### src/rtl/spi_flash_responder.sv
// SPI flash read responder: 0x03 single-bit and 0x6B quad-output reads
// served from an external byte store, all SPI inputs synchronised to clk.
module spi_flash_responder #(
  parameter int MEM_ADDR_BITS = 12,
  parameter int DUMMY_CYCLES  = 8
) (
  input  logic                     clk,
  input  logic                     rst_n,
  input  logic                     spi_cs_n,
  input  logic                     spi_sclk,
  input  logic [3:0]               spi_io_in,
  output logic [3:0]               spi_io_out,
  output logic [3:0]               spi_io_oe,
  output logic [MEM_ADDR_BITS-1:0] rom_addr,
  input  logic [7:0]               rom_data,
  output logic                     busy
);

  typedef enum logic [2:0] {
    S_IDLE,
    S_CMD,
    S_ADDR,
    S_DUMMY,
    S_DATA,
    S_IGNORE
  } state_e;

  localparam logic [7:0] CMD_READ = 8'h03;
  localparam logic [7:0] CMD_QUAD = 8'h6B;
  localparam logic [7:0] DUMMY_LAST = 8'(DUMMY_CYCLES - 1);
  localparam logic [MEM_ADDR_BITS-1:0] ADDR_ONE = MEM_ADDR_BITS'(1);

  logic       cs_s1_q, cs_s2_q;
  logic       sck_s1_q, sck_s2_q, sck_prev_q;
  logic [3:0] io_s1_q, io_s2_q;
  logic [1:0] vld_q;

  state_e state_q, state_d;
  logic [7:0]  cnt_q, cnt_d;
  logic [7:0]  cmd_q, cmd_d;
  logic [23:0] addr_q, addr_d;
  logic [7:0]  obuf_q, obuf_d;
  logic [3:0]  io_out_q, io_out_d;
  logic [3:0]  oe_q, oe_d;
  logic [MEM_ADDR_BITS-1:0] rom_addr_q, rom_addr_d;
  logic        armed_q, armed_d;

  logic rise, fall, quad, io0;
  logic unused_io;

  assign rise = sck_s2_q & ~sck_prev_q;
  assign fall = ~sck_s2_q & sck_prev_q;
  assign io0  = io_s2_q[0];
  assign quad = (cmd_q == CMD_QUAD);
  assign unused_io = ^io_s2_q[3:1];

  assign spi_io_out = io_out_q;
  assign spi_io_oe  = oe_q;
  assign rom_addr   = rom_addr_q;
  assign busy       = (state_q != S_IDLE);

  // Two-flop synchronisers plus edge history; vld marks real samples
  always_ff @(posedge clk) begin
    if (!rst_n) begin
      cs_s1_q    <= 1'b1;
      cs_s2_q    <= 1'b1;
      sck_s1_q   <= 1'b0;
      sck_s2_q   <= 1'b0;
      sck_prev_q <= 1'b0;
      io_s1_q    <= 4'h0;
      io_s2_q    <= 4'h0;
      vld_q      <= 2'b00;
    end else begin
      cs_s1_q    <= spi_cs_n;
      cs_s2_q    <= cs_s1_q;
      sck_s1_q   <= spi_sclk;
      sck_s2_q   <= sck_s1_q;
      sck_prev_q <= sck_s2_q;
      io_s1_q    <= spi_io_in;
      io_s2_q    <= io_s1_q;
      vld_q      <= {vld_q[0], 1'b1};
    end
  end

  // Protocol state and datapath registers
  always_ff @(posedge clk) begin
    if (!rst_n) begin
      state_q    <= S_IDLE;
      cnt_q      <= 8'd0;
      cmd_q      <= 8'd0;
      addr_q     <= 24'd0;
      obuf_q     <= 8'd0;
      io_out_q   <= 4'h0;
      oe_q       <= 4'h0;
      rom_addr_q <= '0;
      armed_q    <= 1'b0;
    end else begin
      state_q    <= state_d;
      cnt_q      <= cnt_d;
      cmd_q      <= cmd_d;
      addr_q     <= addr_d;
      obuf_q     <= obuf_d;
      io_out_q   <= io_out_d;
      oe_q       <= oe_d;
      rom_addr_q <= rom_addr_d;
      armed_q    <= armed_d;
    end
  end

  // Next state: CS release wins; a transaction only starts once
  // a genuine CS-high has been seen since reset
  always_comb begin
    state_d    = state_q;
    cnt_d      = cnt_q;
    cmd_d      = cmd_q;
    addr_d     = addr_q;
    obuf_d     = obuf_q;
    io_out_d   = io_out_q;
    oe_d       = oe_q;
    rom_addr_d = rom_addr_q;
    armed_d    = armed_q | (vld_q[1] & cs_s2_q);

    if (state_q != S_IDLE && cs_s2_q) begin
      state_d  = S_IDLE;
      cnt_d    = 8'd0;
      oe_d     = 4'h0;
      io_out_d = 4'h0;
    end else begin
      unique case (state_q)
        S_IDLE: begin
          oe_d     = 4'h0;
          io_out_d = 4'h0;
          if (armed_q && !cs_s2_q) begin
            state_d = S_CMD;
            cnt_d   = 8'd0;
            cmd_d   = 8'd0;
            addr_d  = 24'd0;
            obuf_d  = 8'd0;
          end
        end
        S_CMD: begin
          if (rise) begin
            cmd_d = {cmd_q[6:0], io0};
            cnt_d = cnt_q + 8'd1;
            if (cnt_q == 8'd7) begin
              cnt_d = 8'd0;
              if (cmd_d == CMD_READ || cmd_d == CMD_QUAD)
                state_d = S_ADDR;
              else
                state_d = S_IGNORE;
            end
          end
        end
        S_ADDR: begin
          if (rise) begin
            addr_d = {addr_q[22:0], io0};
            cnt_d  = cnt_q + 8'd1;
            if (cnt_q == 8'd23) begin
              cnt_d      = 8'd0;
              rom_addr_d = addr_d[MEM_ADDR_BITS-1:0];
              if (quad && DUMMY_CYCLES > 0)
                state_d = S_DUMMY;
              else
                state_d = S_DATA;
            end
          end
        end
        S_DUMMY: begin
          oe_d = 4'h0;
          if (rise) begin
            cnt_d = cnt_q + 8'd1;
            if (cnt_q == DUMMY_LAST) begin
              cnt_d   = 8'd0;
              state_d = S_DATA;
            end
          end
        end
        S_DATA: begin
          if (fall) begin
            if (cnt_q == 8'd0) begin
              rom_addr_d = rom_addr_q + ADDR_ONE;
              cnt_d      = 8'd1;
            end
            if (quad) begin
              oe_d = 4'hF;
              if (cnt_q == 8'd0) begin
                io_out_d = rom_data[7:4];
                obuf_d   = {rom_data[3:0], 4'h0};
              end else begin
                io_out_d = obuf_q[7:4];
                obuf_d   = {obuf_q[3:0], 4'h0};
                cnt_d    = 8'd0;
              end
            end else begin
              oe_d = 4'b0010;
              if (cnt_q == 8'd0) begin
                io_out_d = {2'b00, rom_data[7], 1'b0};
                obuf_d   = {rom_data[6:0], 1'b0};
              end else begin
                io_out_d = {2'b00, obuf_q[7], 1'b0};
                obuf_d   = {obuf_q[6:0], 1'b0};
                cnt_d    = (cnt_q == 8'd7) ? 8'd0
                                           : cnt_q + 8'd1;
              end
            end
          end
        end
        S_IGNORE: begin
          oe_d     = 4'h0;
          io_out_d = 4'h0;
        end
        default: begin
          state_d = S_IDLE;
        end
      endcase
    end
  end

endmodule

### config.mk
export PLATFORM = ihp-sg13g2
export DESIGN_NAME = spi_flash_responder
export DESIGN_NICKNAME = d
export VERILOG_FILES = /design/src/rtl/spi_flash_responder.sv
export SDC_FILE = /design/constraint.sdc
export NUM_CORES = 1
export LEC_CHECK = 0
export BUFFER_PORTS_ARGS = -buffer_cell sg13g2_buf_2
export CAP_MARGIN = 25
export CORE_MARGIN = 20
export CORE_UTILIZATION = 40
export DETAILED_ROUTE_END_ITERATION = 6
export SETUP_SLACK_MARGIN = 0.02
export SLEW_MARGIN = 5
export SYNTH_ARGS = -nofsm -noshare
export SYNTH_HDL_FRONTEND = slang
export SYNTH_SLANG_ARGS = --single-unit
### constraint.sdc
create_clock -name clk -period 1.3 [get_ports clk]
set_input_delay 0.13 -clock clk [delete_from_list [all_inputs] [get_ports clk]]
set_output_delay 0.13 -clock clk [all_outputs]
set_load 0.01 [all_outputs]
# Word level (Yosys, flattened, before mapping)
# Cells that the tools add are included.
[classes]
add_sub_neg = 2
multipliers = 0
div = 0
order_cmp = 0
n_eq_ne = 20
shift = 0
muxes = 44
bitwise = 9
n_reduce_logical = 27
[ops]
columns = ["operator", "count"]
rows = [
  ["$mux W8", 13],
  ["$mux W12", 4],
  ["$pmux W8 S2", 2],
  ["$pmux W8 S4", 1],
  ["$mux W3", 9],
  ["$pmux W12 S2", 1],
  ["$mux W11", 2],
  ["$pmux W11 S2", 1],
  ["$mux W4", 5],
  ["$ne A2 B2 Y1 const B", 9],
  ["$eq A8 B7 Y1 const B", 2],
  ["$pmux W4 S2", 2],
  ["$pmux W3 S5", 1],
  ["$add A12 B1 Y12 const B", 1],
  ["$reduce_and A4 Y1", 3],
  ["$reduce_bool A2 Y1", 6],
  ["$add A8 B1 Y8 const B", 1],
  ["$eq A8 B2 Y1 const B", 1],
  ["$eq A8 B3 Y1 const B", 1],
  ["$eq A8 B5 Y1 const B", 1],
  ["$logic_not A8 Y1", 1],
  ["$reduce_and A8 Y1", 1],
  ["$reduce_or A2 Y1", 4],
  ["$eq A3 B2 Y1 const B", 2],
  ["18 further kinds", 28],
]
[word_totals]
register_bits = 68
latch_bits = 0
ram_bits = 0
romBits = 0
in_bits = 16
out_inout_bits = 21
wordCells = 120
memories = 0

# Depth between registers and ports, before layout
# Gate-level depths: netlist of the first run.
[depth]
depth_word = 6
mapped_depth = 10

# Least setup slack after synthesis of the first run
# Ideal clock, no wire load.
[synth_path]
kind = "flip-flop to flip-flop"
from = "reg state_q[0]"
to = "reg rom_addr_q[4] (netlist: rom_addr[4])"
setup_ns = 0.126
arrival_ns = 1.109
slack_ns = 0.065
path_stages_with_launch = 11
path_buffers = 4
synth_period_minus_slack_ns = 1.235
cell_sequence = "dfrbpq_1 > buf_8 > nand2b_2 > or2_1 > buf_4 > o21ai_1 > nand3_1 > buf_4 > buf_8 > o21ai_1 > a21oi_1"
[synth_via]
elab_chain_len = 4
[synth_rtl]
columns = ["item", "line_no", "rtl"]
rows = [
  ["start, declared", "38", "state_e state_q, state_d;"],
  ["start signal, assigned", "98", "state_q <= state_d;"],
  ["parallel branches: the longest is 4 deep, another holds $reduce_and A6 Y1", "--", ""],
  ["end signal, assigned", "105", "rom_addr_q <= rom_addr_d;"],
  ["end, declared", "45", "logic [MEM_ADDR_BITS-1:0] rom_addr_q, rom_addr_d;"],
]
# Several ways; the timed one is not identified.
# A chain may end at the register's enable or synchronous reset.

# Final worst setup path of the first run
[layout_path]
from = "reg cnt_q[3]"
to = "reg rom_addr_q[4] (netlist: rom_addr[4])"
[layout_via]
elab_chain_len = 3
[layout_rtl]
columns = ["item", "line_no", "rtl"]
rows = [
  ["start, declared", "39", "logic [7:0] cnt_q, cnt_d;"],
  ["start signal, assigned", "99", "cnt_q <= cnt_d;"],
  ["$eq A8 B5 Y1 or $logic_not A8 Y1 (tied branches)", "158, 180", ""],
  ["$ne A2 B2 Y1 (no line)", "--", ""],
  ["$reduce_and A6 Y1 (no line) *", "--", ""],
]
# Every way passes the cells marked *; elsewhere a longest branch is shown, timed or not.

==> summary.txt, run 1 <==
Run status
  – Status: complete, but fails checks
  – Violations in the final reports: fanout limit, setup timing

Floorplanning
  – Count of inserted tapcells: 0
  – Initial Utilization: 41.3%
  – Count of standard-cell rows: 33
  – Chip width: roughly 170 um
  – Boundary Pins: 37
  – Area of the die: between 0.02 and 0.03 mm^2
  – Chip Height: about 170 um
  – Placeable core region: around 0.016 mm^2

STA
  – Maximum clock frequency: 748 MHz
  – Final clock skew: 0.00346 ns
  – Clock period minus worst slack: about 1.3 ns
  – Max-slew headroom at the worst pin: 88.8%
  – Number of max-fanout violations in the final report: 1
  – Final Max Slew Viols: 0
  – Count of final setup violators: 9
  – RSZ-0062 raised after global routing: yes
  – Final clock period utilization by the worst path: 103%
  – Accumulated negative setup slack: -0.157 ns
  – Minimum setup slack in the final design: -0.0372 ns
  – Slew at the pin closest to its max-slew limit: between 0.2 and 0.3 ns
  – Final hold violation count: 0

Worst setup path
  – Arrival @ worst endpoint: 1.54 ns
  – Worst reg2reg path startpoint: cnt_q[3]
  – Max Fanout on Critical Path: 8
  – Worst-case register-to-register setup slack: -0.04 ns
  – End of the worst register-to-register path: rom_addr[4]
  – Type of origin of the critical path: register
  – Worst r2r path cells: 8
  – Worst path required time: 1.51 ns
  – Critical path startpoint: cnt_q[3]
  – End point of the critical path: rom_addr[4]
  – CP endpoint kind: register
  – WS Path Type: reg -> reg

Global route
  – Total routing resource utilization after global routing: 6.01%
  – Antenna violations before repair: 0
  – Maximum number of pins on one net before global-route repair: 17
  – Number of global-route vias before repair: 3421
  – Total grt overflow: 0
  – Wire length of the first global-routing pass: about 20 mm

Detailed routing
  – Average via count per standard cell: 5.34
  – Total length of routed wires: 12.0 mm
  – Number of search-and-repair iterations in the first detailed-routing pass: 4
  – Average routed wire per standard cell: 19.0 um
  – Routed length on Metal4: 402 um
  – Iteration-0 DRC count of the detailed router: approximately 180
  – Routed via count: ~3400
  – Number of design rule violations left after detail routing: 0
  – Wl on Metal2: 6.58 mm
  – Metal3 wire length: between 5 and 6 mm
  – Remaining antenna violation count: 0

Logic synthesis
  – #FFs+latches synth: 65
  – Proportion of synthesized chip area in sequential cells: 48.4%
  – Simple-gate share of the synthesized area: 27.0%
  – Fraction of the mapped netlist area in compound gates: between 10% and 20%
  – Synth warnings: 1
  – Syn Std Cell Area: about 0.0066 mm^2
  – XOR/XNOR Fraction of Synth Area: 1.32%
  – Main combinational cell family by area after synthesis: simple AND/OR/NAND/NOR gates
  – Number of library cell types mapped by synthesis: 35
  – Main flop type after synthesis: dfrbpq_1
  – Multiplexer fraction of the synthesized cell area: 3.03%
  – Average cell area after synthesis: 15.1 um^2
  – Syn Inst Count: 435

CTS
  – Number of sinks handled by clock tree synthesis: 65
  – Number of levels the H-tree was split into: 4
  – Clock latency on the worst-skew pair: around 0.33 ns
  – Clk pin slew, worst setup/hold paths: 0.03 ns
  – TritonCTS clock tree: built
  – Clock tree root buffer cell: buf_4
  – Number of CTS-inserted buffers: 17
  – Max Root-Sink Buffers: 2

Final layout
  – Synth-to-Final Area Change: 29.9%
  – Seq. cell area: ~0.0032 mm^2
  – Non-filler cells, final: 634
  – Inserted Diodes: 0
  – Layout Nets: 637
  – Number of inserted filler cells in the final layout: 947
  – Share of layout cells above drive strength 1: 14.0%
  – Final core utilization: 53.7%
  – Multi-input logic area: 0.00308 mm^2

Worst hold path
  – Kind of path behind the tightest hold check: in -> reg

Place
  – Count of buffers from port buffering: 33
  – DPL Wire Length: 9.13 mm
  – Worst slack, placed: -0.0120 ns
  – Placer's final routability congestion estimate: about 0.48
  – Number of cells after detailed placement: 577

Power and ir drop
  – P_leak: 0.498 uW
  – Total power per unit cell area: approximately 620 mW/mm^2
  – Maximum VDD drop: 14.8 mV

Run
  – Max-Cap Viols: 0
==> metal layers <==
metal / part of all wire, % / GRT usage (%)
Metal5: 0 / 0
Metal4: 3.3 / 0.0806
Metal3: 42 / 9.11
Metal2: 55 / 15.6
==> cell type report <==
cell class / count / share of cell area, %
Multi-Input combinational cell: 325 / 36.1
Inverter: 17 / 1.08
Clock buffer: 17 / 4.58
Sequential cell: 65 / 37.4
Tie cell: 65 / 5.52
Timing Repair Buffer: 130 / 14.4
Clock inverter: 15 / 0.955
==> worst max-delay path, cell delays in order (launching register included) <==
cell and delay, ns:
dfrbpq_1 0.18, nor4_2 0.22, nand2_1 0.12, o21ai_1 0.15
nand3_1 0.14, buf_8 0.13, buf_16 0.08, o21ai_1 0.11
a21oi_2 0.08
==> Yosys cell counts, types with 11 or more instances <==
cell type  count  area share (%)
nor2_1        63             6.9
and2_1        21             2.9
a22oi_1       16             2.6
inv_1         17             1.4
o21ai_1       22             3.0
nand2b_1      17             2.3
nand2_1       43             4.7
nor3_1        19             2.6
a21oi_1       52             7.2
mux2_1        11             3.0
dfrbpq_1      65              48
nand3_1       11             1.5
buf_1         17             1.9
==> kinds of logic after synthesis <==
group / after synthesis
muxes: 11
other: 1
and+or+nand+nor: 208
buffers and inverters: 44
xor gates and xnor gates: 6
DFF: 65
AOI/OAI and AO/OA: 100
==> worst min path at each step <==
stage | startpoint | end | slack [ns] | depth (start not counted)
finish | rst_n | cmd_q[7] | 0.09 | 3
global placement | vld_q[0] | vld_q[1] | 0.25 | 1
global route | rst_n | cmd_q[7] | 0.1 | 3
detailed placement | vld_q[0] | vld_q[1] | 0.25 | 1
floorplan | rst_n | vld_q[0] | 0.16 | 0
CTS | rst_n | io_s2_q[0] | 0.003 | 2
==> cell usage in the layout, fill, tap and decap left out, drive strengths merged, types with 4 or more instances in the layout <==
cell type / count
nor4: 5
nand2b: 18
tiehi: 65
or2: 5
nor2b: 5
xor2: 5
o21ai: 22
a21oi: 52
dlygate4sd3: 6
buf: 141
mux2: 11
and2: 21
inv: 32
a21o: 9
nand2: 44
nand4: 7
dfrbpq: 65
nor2: 64
and3: 4
nand3: 11
nor3: 20
a22oi: 16
==> power by group <==
group / switching, uW / total [uW] / internal [uW]
registers: 32.0 / 2800 / 2760
logic: 501 / 968 / 467
clock network: 610 / 1570 / 961
total: 1140 / 5340 / 4190
==> metrics by stage <==
step / hold slack [ns] / power (uW) / cell area (um^2)
3_3_place_gp: 0.251 / 3660 / 7720
4_1_cts: 0.00314 / 5290 / 8300
6_report: 0.0854 / 5340 / 8550
5_1_grt: 0.0962 / 5580 / 8550
3_5_place_dp: 0.254 / 3680 / 7720
2_1_floorplan: 0.162 / 3380 / 7050
==> sequential cells by signal, summed over array words and instances (netlist names), 2 cells and up <==
signal	cells
rom_addr	12
addr_q	11
cmd_q	8
cnt_q	8
obuf_q	7
spi_io_out	4
state_q	3
spi_io_oe	2
vld_q	2
==> what timing repair did <==
item,4_1_cts,5_1_grt
gates cloned,0,0
pin swaps,2,19
resized for setup,2,23
hold buffers,5,1
setup buffers,2,18
endpoints found under the hold margin,4,1
endpoints found under the setup margin,11,44
No activity file was read; power rests on OpenSTA's default activity.
==> inputs of run 2 (changes only) <==
--- a/config.mk
+++ b/config.mk
@@ -8,7 +8,7 @@
 export BUFFER_PORTS_ARGS = -buffer_cell sg13g2_buf_2
 export CAP_MARGIN = 25
 export CORE_MARGIN = 20
-export CORE_UTILIZATION = 40
+export CORE_UTILIZATION = 30
 export DETAILED_ROUTE_END_ITERATION = 6
 export SETUP_SLACK_MARGIN = 0.02
 export SLEW_MARGIN = 5
==> constraint.sdc (replaced) <==
create_clock -name clk -period 1.3 [get_ports clk]
set_input_delay 0.065 -clock clk [delete_from_list [all_inputs] [get_ports clk]]
set_output_delay 0.065 -clock clk [all_outputs]
set_load 0.01 [all_outputs]
==> summary.txt, run 2 (same netlist as run 1, synthesis figures left out) <==
Final layout
  – Max reg flops: 12 (unchanged)
  – Synth-to-Final Area Change: 36.6% (was 29.9%)
  – Design Area, Final: 0.00899 mm^2 (was 0.00855 mm^2)
  – Share of layout cells above drive strength 1: 15.5% (was 14.0%)
  – Inserted Diodes: 0 (unchanged)
  – Most used cells in the layout excluding fill and tap cells: 69 x buf_1, 65 x tiehi, 60 x nor2_1, 60 x dfrbpq_1, 47 x a21oi_1 (was 72 x buf_1, 65 x tiehi, 62 x nor2_1)
  – Layout Nets: 634 (was 637)
  – Most common library cell in the layout ignoring fill and taps: buf_1 (unchanged)

Run status
  – Violations in the final reports: fanout limit, setup timing (unchanged)
  – Status: complete, but fails checks (unchanged)

Place
  – Placer's final routability congestion estimate: 0.507 (was 0.477)
  – DPL Wire Length: 9.63 mm (was 9.13 mm)
  – Placed cell area: 0.00763 mm^2 (was 0.00772 mm^2)
  – Count of buffers from port buffering: 33 (unchanged)
  – Worst slack, placed: -0.0544 ns (was -0.0120 ns)

STA
  – RSZ-0062 raised after global routing: yes (unchanged)
  – Final Max Slew Viols: 0 (unchanged)
  – Number of max-fanout violations in the final report: 1 (unchanged)
  – Final clock period utilization by the worst path: 103% (about the same)
  – Clock period minus worst slack: 1.34 ns (about the same)
  – Minimum setup slack in the final design: -0.0436 ns (was -0.0372 ns)
  – Worst hold margin: 0.0899 ns (was 0.0854 ns)
  – Final clock skew: 0.00818 ns (was 0.00346 ns)
  – Accumulated negative setup slack: -0.218 ns (was -0.157 ns)
  – Count of final setup violators: 9 (unchanged)
  – Maximum clock frequency: 744 MHz (was 748 MHz)
  – Final hold violation count: 0 (unchanged)
  – Slew at the pin closest to its max-slew limit: 0.315 ns (was 0.281 ns)
  – Max-slew headroom at the worst pin: 87.4% (was 88.8%)

Global route
  – Number of global-route vias before repair: 3355 (was 3421)
  – Wire length of the first global-routing pass: 20.8 mm (was 20.0 mm)
  – Total routing resource utilization after global routing: 4.98% (was 6.01%)
  – Maximum number of pins on one net before global-route repair: 17 (unchanged)
  – Antenna violations before repair: 0 (unchanged)
  – Total grt overflow: 0 (unchanged)

Worst setup path
  – Worst path required time: 1.46 ns (was 1.51 ns)
  – Max Fanout on Critical Path: 6 (was 8)
  – CP endpoint kind: register (unchanged)
  – WS Path Type: reg -> reg (unchanged)
  – Arrival @ worst endpoint: 1.51 ns (was 1.54 ns)
  – Type of origin of the critical path: register (unchanged)

Detailed routing
  – Number of design rule violations left after detail routing: 0 (unchanged)
  – Routed via count: 3501 (was 3387)
  – Average routed wire per standard cell: 20.8 um (was 19.0 um)
  – Iteration-0 DRC count of the detailed router: 216 (was 177)
  – Average via count per standard cell: 5.55 (was 5.34)
  – Number of search-and-repair iterations in the first detailed-routing pass: 4 (unchanged)
  – Remaining antenna violation count: 0 (unchanged)
  – Metal3 wire length: 4.95 mm (was 5.06 mm)
  – Wl on Metal2: 7.75 mm (was 6.58 mm)
  – Routed length on Metal4: 408 um (was 402 um)
  – Total length of routed wires: 13.1 mm (was 12.0 mm)

CTS
  – Number of sinks handled by clock tree synthesis: 65 (unchanged)
  – Clock latency on the worst-skew pair: 0.29 ns (was 0.33 ns)
  – Clk pin slew, worst setup/hold paths: 0.03 ns (about the same)
  – TritonCTS clock tree: built (unchanged)
  – Number of levels the H-tree was split into: 4 (unchanged)
  – Number of CTS-inserted buffers: 17 (unchanged)
  – Clock tree root buffer cell: buf_8 (was buf_4)
  – Max Root-Sink Buffers: 2 (unchanged)

Worst hold path
  – Kind of path behind the tightest hold check: in -> reg (unchanged)

Floorplanning
  – Count of inserted tapcells: 0 (unchanged)
  – Count of standard-cell rows: 38 (was 33)
  – Placeable core region: 0.0212 mm^2 (was 0.0159 mm^2)
  – Initial Utilization: 31.0% (was 41.3%)
  – Boundary Pins: 37 (unchanged)
  – Chip width: 188 um (was 168 um)
  – Chip Height: 188 um (was 168 um)
  – Area of the die: 0.0354 mm^2 (was 0.0283 mm^2)

Power and ir drop
  – Total power per unit cell area: 721 mW/mm^2 (was 624 mW/mm^2)
  – P_leak: 0.814 uW (was 0.498 uW)
  – Total design power: 6480 uW (was 5340 uW)
  – Maximum VDD drop: 8.52 mV (was 14.8 mV)

Run
  – Max-Cap Viols: 0 (unchanged)
-- run 2: cell count changes in the layout (fill, tap and decap cells not counted), moves of 2 or more --
cell,before,now
nor4_1,2,0
buf_2,42,39
buf_8,22,8
buf_16,1,17
nor3_2,1,5
buf_1,72,69
nor2_1,62,60
a21oi_2,2,5
a21oi_1,50,47
nor3_1,19,15
dfrbpq_1,58,60
nor2_2,2,4
nor4_2,3,5
dfrbpq_2,7,5
-- run 2: repair_timing --
action | CTS | global route
setup buffers | 15 | 11
hold buffers | 7 | 0
endpoints found under the setup margin | 21 | 36
pin swaps | 7 | 31
gates resized for setup | 10 | 26
hold endpoints to repair | 5 | 0
-- run 2: through the flow --
stage	instances	util, %
after floorplan	499	-
after global placement	568	35.9
after detailed placement	568	35.9
after CTS	622	41.1
after global routing	631	42.3
final	631	42.3
-- run 2: where the power goes --
part,switching (uW),internal [uW]
registers,31.4,2770
clock network,752,1870
logic,551,502
-- run 2: worst paths after layout --
check               from       endpoint  slack (ns)  cells after the start
min          rom_data[7]  spi_io_out[3]        0.09                      4
min reg2reg   io_s1_q[0]     io_s2_q[0]        0.26                      1
max             cnt_q[7]    rom_addr[8]       -0.04                      9
max reg2reg     cnt_q[7]    rom_addr[8]       -0.04                      9
-- run 2: critical path: stages (launching register included) --
cell and delay [ns]:
dfrbpq_2 0.19, nor4_2 0.20, nand2_1 0.11, o21ai_1 0.16
nand3_1 0.12, buf_4 0.11, buf_16 0.08, buf_8 0.07
nand2b_1 0.09, a21oi_1 0.08
-- run 2: area by class of cell --
cell class                 count  area, um^2
clock buffer                  17         749
clock inverter                15        81.6
fill                        1318       12200
inverter                      17        94.3
multi-input combinational    325        3160
sequential                    65        3190
tie                           65         472
timing repair buffer         127        1240
-- run 2: routing by layer --
metal	vias to the layer above	GRT usage (%)	share of wire [%]
Metal5	-	0	0
Metal4	0	0	3.1
Metal3	100	6.98	38
Metal2	1546	13.8	59
Metal1	1855	-	-
==> inputs of run 3 (changes only) <==
--- a/config.mk
+++ b/config.mk
@@ -5,11 +5,13 @@
 export SDC_FILE = /design/constraint.sdc
 export NUM_CORES = 1
 export LEC_CHECK = 0
+export ABC_AREA = 1
 export BUFFER_PORTS_ARGS = -buffer_cell sg13g2_buf_2
 export CAP_MARGIN = 25
 export CORE_MARGIN = 20
 export CORE_UTILIZATION = 30
 export DETAILED_ROUTE_END_ITERATION = 6
+export GPL_TIMING_DRIVEN = 0
 export SETUP_SLACK_MARGIN = 0.02
 export SLEW_MARGIN = 5
 export SYNTH_ARGS = -nofsm -noshare
==> constraint.sdc (replaced) <==
create_clock -name clk -period 1.3 [get_ports clk]
set_input_delay 0.13 -clock clk [delete_from_list [all_inputs] [get_ports clk]]
set_output_delay 0.13 -clock clk [all_outputs]
set_load 0.01 [all_outputs]
==> summary.txt, run 3 <==
Run status
  – Status: complete, but fails checks (unchanged)
  – Violations in the final reports: fanout limit, setup timing (unchanged)

Floorplanning
  – Area of the die: 0.0335 mm^2 (was 0.0354 mm^2)
  – Initial Utilization: 30.8% (was 31.0%)
  – Placeable core region: 0.0199 mm^2 (was 0.0212 mm^2)
  – Boundary Pins: 37 (unchanged)
  – Chip width: 183 um (was 188 um)
  – Chip Height: 183 um (was 188 um)
  – Count of standard-cell rows: 37 (was 38)
  – Count of inserted tapcells: 0 (unchanged)

Final layout
  – Most common library cell in the layout ignoring fill and taps: tiehi (was buf_1)
  – Most used cells in the layout excluding fill and tap cells: 65 x tiehi, 62 x buf_1, 60 x dfrbpq_1 (was 69 x buf_1, 65 x tiehi, 60 x nor2_1, 60 x dfrbpq_1, 47 x a21oi_1)
  – Share of layout cells above drive strength 1: 26.5% (was 15.5%)
  – Inserted Diodes: 0 (unchanged)
  – Max reg flops: 12 (unchanged)
  – Design Area, Final: 0.00906 mm^2 (was 0.00899 mm^2)
  – Layout Nets: 640 (was 634)
  – Synth-to-Final Area Change: 47.4% (was 36.6%)
  – Non-filler cells, final: 637 (was 631)

Detailed routing
  – Number of design rule violations left after detail routing: 0 (unchanged)
  – Wl on Metal2: 7.28 mm (was 7.75 mm)
  – Remaining antenna violation count: 0 (unchanged)
  – Routed via count: 3528 (was 3501)
  – Iteration-0 DRC count of the detailed router: 196 (was 216)
  – Max Used Layer: Metal4 (unchanged)
  – Average via count per standard cell: 5.54 (was 5.55)
  – Number of search-and-repair iterations in the first detailed-routing pass: 4 (unchanged)
  – Routed length on Metal4: 864 um (was 408 um)
  – Total length of routed wires: 13.5 mm (was 13.1 mm)
  – Metal3 wire length: 5.34 mm (was 4.95 mm)
  – Average routed wire per standard cell: 21.2 um (was 20.8 um)

Logic synthesis
  – Proportion of synthesized chip area in sequential cells: 51.8% (was 48.4%)
  – #FFs+latches synth: 65 (unchanged)
  – Number of library cell types mapped by synthesis: 29 (was 35)
  – Main flop type after synthesis: dfrbpq_1 (unchanged)
  – Most common cell in the netlist: dfrbpq_1 (unchanged)
  – Biggest area consumer among synthesized cells: dfrbpq_1 (unchanged)
  – Syn Inst Count: 418 (was 435)
  – Yosys top cell area share: 51.8% (was 48.4%)
  – Commonest cells in the synthesized netlist: 65 x dfrbpq_1, 63 x nor2_1, 61 x nand2_1 (was 65 x dfrbpq_1, 63 x nor2_1, 52 x a21oi_1)
  – Average cell area after synthesis: 14.7 um^2 (was 15.1 um^2)
  – Largest cells by area after synthesis: dfrbpq_1 52%, nor2_1 7.4%, nand2_1 7.2%, a21oi_1 5.8%, inv_1 4.3% (was dfrbpq_1 48%, a21oi_1 7.2%, nor2_1 6.9%, nand2_1 4.7%, mux2_1 3.0%)
  – Synth warnings: 1 (unchanged)
  – Syn Std Cell Area: 0.00615 mm^2 (was 0.00658 mm^2)

Worst setup path
  – Type of origin of the critical path: register (unchanged)
  – Critical path, cell by cell: nor2_2, buf_2, nand2_2, buf_8, a21oi_2, nor2_2, nand3_1, nor2b_2, buf_8, buf_16, o21ai_1, buf_1, nand2_2, a21oi_2 (was nor4_2, nand2_1, o21ai_1, nand3_1, buf_4, buf_16, buf_8, nand2b_1, a21oi_1)
  – WS Path Type: reg -> reg (unchanged)
  – Worst reg2reg path startpoint: state_q[0] (was cnt_q[7])
  – Max stage delay cell, worst path: dfrbpq_2 (was nor4_2)
  – Max Fanout on Critical Path: 5 (was 6)
  – Slowest stage delay, CP: 0.20 ns (about the same)
  – Arrival @ worst endpoint: 1.58 ns (was 1.51 ns)
  – CP endpoint kind: register (unchanged)
  – CP top delay family: buffers and inverters (was simple AND/OR/NAND/NOR gates)
  – Number of buffer and inverter instances along the worst setup path: 5 (was 3)
  – Worst path required time: 1.46 ns (about the same)
  – Critical path startpoint: state_q[0] (was cnt_q[7])

CTS
  – Clock tree root buffer cell: buf_8 (unchanged)
  – Number of sinks handled by clock tree synthesis: 65 (unchanged)
  – Clock latency on the worst-skew pair: 0.29 ns (about the same)
  – Number of CTS-inserted buffers: 17 (unchanged)
  – Clk pin slew, worst setup/hold paths: 0.03 ns (about the same)
  – TritonCTS clock tree: built (unchanged)
  – Max Root-Sink Buffers: 2 (unchanged)
  – Number of levels the H-tree was split into: 4 (unchanged)

Global route
  – Total routing resource utilization after global routing: 5.18% (was 4.98%)
  – Antenna violations before repair: 0 (unchanged)
  – Total grt overflow: 0 (unchanged)
  – Maximum number of pins on one net before global-route repair: 17 (unchanged)
  – Wire length of the first global-routing pass: 19.9 mm (was 20.8 mm)
  – Number of global-route vias before repair: 3271 (was 3355)

STA
  – Clock period minus worst slack: 1.42 ns (was 1.34 ns)
  – Final Max Slew Viols: 0 (unchanged)
  – Max-slew headroom at the worst pin: 91.0% (was 87.4%)
  – Number of max-fanout violations in the final report: 1 (unchanged)
  – Final hold violation count: 0 (unchanged)
  – Minimum setup slack in the final design: -0.118 ns (was -0.0436 ns)
  – Count of final setup violators: 30 (was 9)
  – Final clock period utilization by the worst path: 109% (was 103%)
  – Slew at the pin closest to its max-slew limit: 0.227 ns (was 0.315 ns)
  – RSZ-0062 raised after global routing: yes (unchanged)
  – Final clock skew: 0.00449 ns (was 0.00818 ns)
  – Maximum clock frequency: 705 MHz (was 744 MHz)

Run
  – Max-Cap Viols: 0 (unchanged)

Worst hold path
  – Kind of path behind the tightest hold check: in -> reg (unchanged)
  – Worst Hold Launch: rst_n (was rom_data[7])

Place
  – Placed cell area: 0.00702 mm^2 (was 0.00763 mm^2)
  – Count of buffers from port buffering: 33 (unchanged)
  – Number of cells after detailed placement: 530 (was 568)
  – Worst slack, placed: -0.512 ns (was -0.0544 ns)
  – DPL Wire Length: 8.88 mm (was 9.63 mm)
  – Placer's final routability congestion estimate: 0.495 (was 0.507)

Power and ir drop
  – P_leak: 0.746 uW (was 0.814 uW)
  – Total design power: 8730 uW (was 6480 uW)
  – Total power per unit cell area: 963 mW/mm^2 (was 721 mW/mm^2)
  – Maximum VDD drop: 19.5 mV (was 8.52 mV)
run 3: cell types whose count changed in the layout (fill, tap and decap cells not counted), moves of 9 or more:
| cell | previous run | this run |
|---|---|---|
| a21oi_1 | 47 | 32 |
| and2_1 | 20 | 2 |
| buf_2 | 39 | 52 |
| buf_8 | 8 | 17 |
| inv_1 | 31 | 55 |
| nand2_2 | 1 | 17 |
| nor2_1 | 60 | 48 |
| nor2_2 | 4 | 20 |
run 3: layout make-up:
cell class,instances,area (um^2)
fill,1156,10900
sequential,65,3190
multi-input combinational,283,2730
timing repair buffer,126,1340
clock buffer,17,749
tie,65,472
inverter,54,352
buffer,12,142
clock inverter,15,81.6
run 3: kinds of logic (layout without fill, tap and decap cells):
group,Yosys count,after routing,synth area share [%]
muxes,4,4,1.18
xor gates and xnor gates,1,1,0.236
other,1,65,0.118
DFF,65,65,51.8
buffers and inverters,69,224,7.47
AOI/OAI and AO/OA,86,86,14.0
and+or+nand+nor,192,192,25.2
run 3: per-stage QoR:
stage               TNS, ns  hold WS, ns  util [%]
floorplan                 0        0.162         -
detailed placement    -9.78        0.249      35.2
global route          -4.14       0.0376      45.5
finish                -1.57       0.0367      45.5
global placement      -3.45        0.247      34.7
CTS                   -1.44       0.0254      42.9
run 3: report_power, final:
part	switching, uW	total [uW]	internal [uW]
clock	770	2640	1870
combinational	1500	2910	1410
sequential	124	3180	3060
total	2390	8730	6340
run 3: metal layers:
metal   track usage, %  up-vias
Metal5               0        -
Metal4               0        0
Metal3            7.65      158
Metal2            13.8     1579
Metal1               -     1791
run 3: repair_timing:
| item | in CTS | in global routing |
|---|---|---|
| pin swaps | 33 | 38 |
| endpoints found under the setup margin | 50 | 53 |
| setup buffers | 51 | 39 |
| hold endpoints to repair | 4 | 0 |
| resized for setup | 58 | 61 |
| hold buffers | 4 | 0 |
run 3: worst paths after layout:
path | endpoint | slack [ns] | cells after the start
max | rom_addr[3] | -0.12 | 14
min | rom_addr[6] | 0.04 | 3
max reg2reg | rom_addr[3] | -0.12 | 14
min reg2reg | sck_s2_q | 0.26 | 2
run 3: worst min-delay path: stages:
cell and delay (ns):
buf_2 0.09, o21ai_1 0.05, a21oi_1 0.03
